[src/rtl/valid_flop.sv]
// Single-entry valid/ready pipeline register: breaks the valid/data path between stages while
// the ready path stays combinational.
module valid_flop #(
  parameter int unsigned width = 4
) (
  input  logic             clk,
  input  logic             rst,
  input  logic             valid_up,
  input  logic [width-1:0] data_up,
  input  logic             ready_down,
  output logic             ready_up,
  output logic             valid_down,
  output logic [width-1:0] data_down
);

  logic             valid_q, valid_d;
  logic [width-1:0] data_q, data_d;

  // Accept whenever the held item leaves this cycle or there is none.
  assign ready_up = ready_down | ~valid_q;

  always_comb begin
    valid_d = valid_q;
    data_d  = data_q;
    if (ready_up) begin
      valid_d = valid_up;
      // Payload only moves on a real transfer; an emptied stage keeps its stale data.
      if (valid_up) begin
        data_d = data_up;
      end
    end
  end

  always_ff @(posedge clk or posedge rst) begin
    if (rst) begin
      valid_q <= 1'b0;
      data_q  <= '0;
    end else begin
      valid_q <= valid_d;
      data_q  <= data_d;
    end
  end

  assign valid_down = valid_q;
  assign data_down  = data_q;

endmodule

[config.mk]
export PLATFORM = ihp-sg13g2
export DESIGN_NAME = valid_flop
export DESIGN_NICKNAME = d
export VERILOG_FILES = /design/src/rtl/valid_flop.sv
export SDC_FILE = /design/constraint.sdc
export NUM_CORES = 1
export LEC_CHECK = 0
export ABC_CLOCK_PERIOD_IN_PS = 1340
export BUFFER_PORTS_ARGS = -buffer_cell sg13g2_buf_1
export CAP_MARGIN = 0
export CORE_AREA = 20 20 83 86
export CTS_BUF_LIST = sg13g2_buf_8 sg13g2_buf_16
export DETAILED_ROUTE_END_ITERATION = 16
export DIE_AREA = 0 0 103 106
export GPL_ROUTABILITY_DRIVEN = 0
export PLACE_DENSITY = 0.3
export SLEW_MARGIN = 10
export SYNTH_ARGS = -nofsm -noshare
export SYNTH_HDL_FRONTEND = slang
export SYNTH_SLANG_ARGS = --single-unit
export TNS_END_PERCENT = 30
[constraint.sdc]
create_clock -name clk -period 1.34 [get_ports clk]
set_clock_uncertainty 0.05 [all_clocks]
set_input_delay 0.067 -clock clk [delete_from_list [all_inputs] [get_ports clk]]
set_output_delay 0.067 -clock clk [all_outputs]
set_load 0.01 [all_outputs]
Word level (Yosys, flattened, before mapping) --
Cells that the tools add are included. W data, S select, Z words.
Storage, ports and cells: bits of input ports 8, bits in registers 5, output and inout bits 6, word-level logic and storage cells 5
Cells by class: bitwise operators 2, reductions and logical operators 1
Operator list (number):
- $reduce_and A2 Y1 | 1
- $not A1 Y1 | 1
- $or A1 B1 Y1 | 1

Logic depth before layout (Yosys ltp) --
Gate-level depths: netlist of run 1.
depth in word-level cells 3, gate-level depth with buffers 3, mapped depth without buffers 3

Worst setup path after synthesis of run 1 --
No wires, ideal clock.
path type register to register, start point reg valid_q, in the netlist valid_down, end point reg data_q[0], in the netlist data_down[0], library setup time 122 ps, data required time 1168 ps, cell stages (with the launch flop) 4, slack 657 ps, arrival time 511 ps, buffers on the path 0, clock period less this slack 683 ps, path through dfrbpq_1 > nand2b_2 > nand2_2 > mux2_1
Between the ends: cells in the longest elaborated chain, start to end 3
RTL lines:
- from (decl) | line 16 | logic valid_q, valid_d;
- from (signal assigned) | line 39 | valid_q <= valid_d;
- $not A1 Y1 | line 20 | assign ready_up = ready_down | ~valid_q;
- $or A1 B1 Y1 | line 20
- named net ready_up | line 11 | output logic ready_up,
- $reduce_and A2 Y1 (no source line)
- to (signal assigned) | line 40 | data_q <= data_d;
- to (decl) | line 17 | logic [width-1:0] data_q, data_d;
The timed path passes the listed nets, and every way through them passes these cells. A chain may end at the register's enable or synchronous reset.

Worst setup path in the final report of run 1 --
start point reg valid_q, in the netlist valid_down, end point reg data_q[1], in the netlist data_down[1]
Between the ends: cells in the longest elaborated chain, start to end 3
RTL lines (line):
- $not A1 Y1 | 20
- $or A1 B1 Y1 | 20
- $reduce_and A2 Y1 (no source line)
No other way between the ends.

==> metrics.csv, run 1 <==
metric;value;unit
largest cells by area after synthesis;dfrbpq_1, mux2_1, nand2b_2, nand2_2, nand2b_1;
Slew Limit Fails;0;
Tapcells;0;
Post-CTS Resized;0;
TritonCTS clock tree;built;
fin area;528;um^2
area grow syn2layout;47.7;%
GRT Total Usage;0.0135;
NetSw;0.0000737;W
switch share;0.153;
Port Buf Inserts;13;
Final Net Count;39;
Metal3 routed WL;478;um
crit start category;flip-flop;
Mean Syn Cell Area;27.5;um^2
Synth cell types;6;
share of layout cells above drive strength 1;0.167;
syn nets;21;
chip height;106;um
Filler Cell Count;292;
Power Density;915;nW/um^2
ys flop type;dfrbpq_1;
Reg clk slew, reported paths;0.02;ns
Hold Buf Count CTS;0;
VDD IR max;0.314;mV
Synth Cell Area;357;um^2
Die W;103;um
Clock power frac;0.447;
CP required;1.29;ns
# IOs;14;
Fin Setup TNS;0;ns
Final Hold Viols;0;
final core occ;0.140;
#FFs+latches synth;5;
root buffer cell;buf_8;
max cap viols;0;
drt drc;0;
via count;143;
fmax;1530;MHz
unrepaired setup endpoints after global routing;no;
Worst R2R Path Depth;3;
global-route wire length before repair;1.32;mm
initial antenna violation count;0;
pin count of the biggest net entering global routing;6;
total grt overflow;0;
status;finished, final reports clean;
wire per inst;30.0;um
Setup violations, final;0;
worst slew pin tran;0.130;ns
worst-path maximum fanout;4;
htree depth;1;
max-fanout violation count;0;
initial core utilization;0.0947;
yosys warns;1;
Initial DRC Count;3;
area share of the largest cell type after synthesis;0.685;
combinational share of power;0.083;
WL Metal4;0;um
DR vias/cell;4.77;
Longest Clk Path Bufs;2;
critical path class;flip-flop to flip-flop;
Synth area leader;dfrbpq_1;
most numerous cell in the Yosys netlist;dfrbpq_1;
final WL;901;um
Rows;16;
WHS Path Cells;2;
Reg power frac;0.470;
# diodes;0;
antenna viol nets, final;0;
drt first pass iters;2;
Crit. End Element;flip-flop;
Clock Latency Late Sink;0.12;ns
sequential cell area fraction in the yosys report;0.685;
period utilisation layout;0.488;
Syn Inst Count;13;
Final min period;0.654;ns
Post-DP Area;452;um^2
vias in the first global route;175;
Internal;0.000409;W
CTS buffer count;3;
Die ar.;10900;um^2
Tightest Hold Check Type;input pin to flip-flop;
Core Box Area;3770;um^2
clk sinks;5;
WP data arrival;0.60;ns
Post-CTS Setup Repair Bufs;0;
Post-synth top cells;dfrbpq_1, mux2_1;
leakage;203;nW
DRT Metal2 WL;422;um
max_slew headroom;0.948;
[cells in the final DEF, fill, tap and decap left out, drive strengths merged]
cell type  instances
mux2               4
dfrbpq             5
inv                2
nand2              1
nand2b             2
buf               16
[metrics by stage]
step	worst slack [ns]	power (W)	hold WS [ns]	std cells
6_report	0.686	0.000483	0.0800	30
2_1_floorplan	0.657	0.000249	0.114	13
3_5_place_dp	0.691	0.000271	0.203	26
4_1_cts	0.683	0.000488	0.0772	30
5_1_grt	0.642	0.000504	0.0909	30
3_3_place_gp	0.694	0.000272	0.197	26
[sequential cells by signal (all words and copies together), names as in the netlist]
| register | cells |
|---|---|
| data_down | 4 |
| valid_down | 1 |
[path summary, 6_finish.rpt]
path,start,slack (ns),end
min reg2reg,data_down[2]$_DFFE_PP0P_,0.26,data_down[2]$_DFFE_PP0P_
max,valid_down$_DFFE_PP0P_,0.69,data_down[1]$_DFFE_PP0P_
max reg2reg,valid_down$_DFFE_PP0P_,0.69,data_down[1]$_DFFE_PP0P_
min in group asynchronous,rst,0.19,valid_down$_DFFE_PP0P_
min,valid_up,0.08,valid_down$_DFFE_PP0P_
max in group asynchronous,rst,1.03,data_down[2]$_DFFE_PP0P_
[power groups by stage]
stage	clock (W)	combinational [W]	sequential (W)
global route	0.000230	0.0000442	0.000230
CTS	0.000219	0.0000411	0.000228
finish	0.000216	0.0000400	0.000227
floorplan	0	0.0000176	0.000232
global placement	0	0.0000424	0.000229
detailed placement	0	0.0000411	0.000230
[layer usage]
layer,vias up,part of all wire,track usage
Metal1,81,-,-
Metal2,62,0.47,0.0326
Metal3,0,0.53,0.0227
Metal4,0,0,0
Metal5,-,0,0
[final cells by class]
class / count / area, um^2 / area share
Sequential cell: 5 / 245 / 0.464
Multi-Input combinational cell: 7 / 107 / 0.203
Timing Repair Buffer: 13 / 94.3 / 0.179
Clock buffer: 3 / 70.8 / 0.134
Clock inverter: 1 / 5.44 / 0.0103
Inverter: 1 / 5.44 / 0.0103
[cells by family after synthesis]
group         Yosys count  share of synthesized area
simple gates            3                     0.0964
flops                   5                      0.685
mux                     4                      0.203
buf+inv                 1                     0.0152
[worst max-delay path: stages, from the launching register on]
cell and delay [ns]:
dfrbpq_1 0.18, nand2b_2 0.07, nand2_2 0.07, mux2_1 0.16
Power figures use the tool's default switching activity.
==> inputs of run 2 (changes only) <==
--- a/config.mk
+++ b/config.mk
@@ -5,7 +5,7 @@
 export SDC_FILE = /design/constraint.sdc
 export NUM_CORES = 1
 export LEC_CHECK = 0
-export ABC_CLOCK_PERIOD_IN_PS = 1340
+export ABC_CLOCK_PERIOD_IN_PS = 800
 export BUFFER_PORTS_ARGS = -buffer_cell sg13g2_buf_1
 export CAP_MARGIN = 0
 export CORE_AREA = 20 20 83 86
==> constraint.sdc (replaced) <==
create_clock -name clk -period 0.8 [get_ports clk]
set_clock_uncertainty 0.05 [all_clocks]
set_input_delay 0.04 -clock clk [delete_from_list [all_inputs] [get_ports clk]]
set_output_delay 0.04 -clock clk [all_outputs]
set_load 0.01 [all_outputs]
==> metrics.csv, run 2 (synthesized netlist as in run 1, its figures left out) <==
metric;value;unit
status;finished, final reports clean;
vias in the first global route;162;
DRT Metal2 WL;393;um
max cap viols;0;
Rows;16;
area grow syn2layout;47.7;%
Filler Cell Count;285;
worst-path maximum fanout;4;
drt drc;0;
WHS Path Cells;2;
Power Density;1530;nW/um^2
Non-Filler Instances;30;
Clock Latency Late Sink;0.12;ns
antenna viol nets, final;0;
clk sinks;5;
critical path class;flip-flop to flip-flop;
wire per inst;29.8;um
GRT Total Usage;0.0135;
Final Net Count;39;
Die W;103;um
commonest non-fill, non-tap cell in the layout;buf_1;
Longest Clk Path Bufs;2;
Setup violations, final;0;
Slew Limit Fails;0;
Hold Buf Count CTS;0;
worst slew pin tran;0.135;ns
Initial DRC Count;2;
CP Buf/Inv Count;0;
worst flop-to-flop path startpoint;valid_down$_DFFE_PP0P_;
hpwl dp;813;um
Final Hold Viols;0;
period utilisation layout;0.821;
WP data arrival;0.61;ns
# diodes;0;
Reg clk slew, reported paths;0.02;ns
max-fanout violation count;0;
Core Box Area;3770;um^2
CP cell instances;nand2b_2 > nand2_2 > mux2_1;
Final min period;0.657;ns
slowest CP cell;dfrbpq_1;
TritonCTS clock tree;built;
Tapcells;0;
CP max stage delay;0.18;ns
htree depth;1;
initial core utilization;0.0947;
Largest register FFs;4;
drt first pass iters;3;
total grt overflow;0;
final core occ;0.140;
R2R Setup Slk;0.14;ns
final WL;894;um
leakage;204;nW
unrepaired setup endpoints after global routing;no;
Metal3 routed WL;495;um
crit start category;flip-flop;
Tightest Hold Check Type;input pin to flip-flop;
DR vias/cell;4.70;
Post-CTS Resized;0;
CTS buffer count;3;
Port Buf Inserts;13;
Fin Setup TNS;0;ns
FF-to-FF End;data_down[3]$_DFFE_PP0P_;
worst hold start;valid_up;
global-route wire length before repair;1.24;mm
max layer used;Metal4;
chip height;106;um
WL Metal4;5;um
Worst path top cell family by delay;flip-flops;
Worst R2R Path Depth;3;
VDD IR max;8.29;mV
CP required;0.75;ns
root buffer cell;buf_8;
# IOs;14;
initial antenna violation count;0;
Design Power;0.000807;W
share of layout cells above drive strength 1;0.167;
most frequent cells in the layout;buf_1, dfrbpq_1, mux2_1, buf_8, inv_1;
pin count of the biggest net entering global routing;6;
via count;141;
Die ar.;10900;um^2
dpl cells;26;
Post-CTS Setup Repair Bufs;0;
Crit. End Element;flip-flop;
max_slew headroom;0.946;
fmax;1520;MHz
worst hold endpoint;valid_down$_DFFE_PP0P_;
[run 2: worst reg2reg max path: stages, from the launching register on]
cell and delay, ns:
dfrbpq_1 0.18, nand2b_2 0.07, nand2_2 0.08, mux2_1 0.16
[run 2: stage by stage]
| stage | setup slack, ns | hold WS [ns] | cell area [um^2] |
|---|---|---|---|
| 6_report | 0.143 | 0.0472 | 528 |
| 5_1_grt | 0.0878 | 0.0440 | 528 |
| 4_1_cts | 0.137 | 0.0433 | 528 |
| 3_5_place_dp | 0.143 | 0.170 | 452 |
| 3_3_place_gp | 0.149 | 0.173 | 452 |
| 2_1_floorplan | 0.117 | 0.0868 | 357 |
[run 2: power by group]
part / switching (W) / internal, W
logic: 0.0000310 / 0.0000363
registers: 0.00000948 / 0.000371
clock network: 0.0000812 / 0.000278
total: 0.000122 / 0.000685
[run 2: cell type report]
class,instances,area (um^2),share of cell area
Timing Repair Buffer,13,94.3,0.179
Clock inverter,1,5.44,0.0103
Multi-Input combinational cell,7,107,0.203
Sequential cell,5,245,0.464
Clock buffer,3,70.8,0.134
Inverter,1,5.44,0.0103
[run 2: layer usage]
| layer | global-route usage | vias up |
|---|---|---|
| Metal1 | - | 82 |
| Metal2 | 0.0308 | 57 |
| Metal3 | 0.0240 | 2 |
| Metal4 | 0 | 0 |
| Metal5 | 0 | - |
[run 2: how the worst max path moves through the flow]
stage,slack [ns],cells after the start,endpoint,start
3_5_place_dp,0.14,3,data_down[0]$_DFFE_PP0P_,valid_down$_DFFE_PP0P_
3_3_place_gp,0.15,3,data_down[1]$_DFFE_PP0P_,valid_down$_DFFE_PP0P_
6_report,0.14,3,data_down[3]$_DFFE_PP0P_,valid_down$_DFFE_PP0P_
2_1_floorplan,0.12,3,data_down[0]$_DFFE_PP0P_,valid_down$_DFFE_PP0P_
4_1_cts,0.14,3,data_down[3]$_DFFE_PP0P_,valid_down$_DFFE_PP0P_
5_1_grt,0.09,3,data_down[3]$_DFFE_PP0P_,valid_down$_DFFE_PP0P_
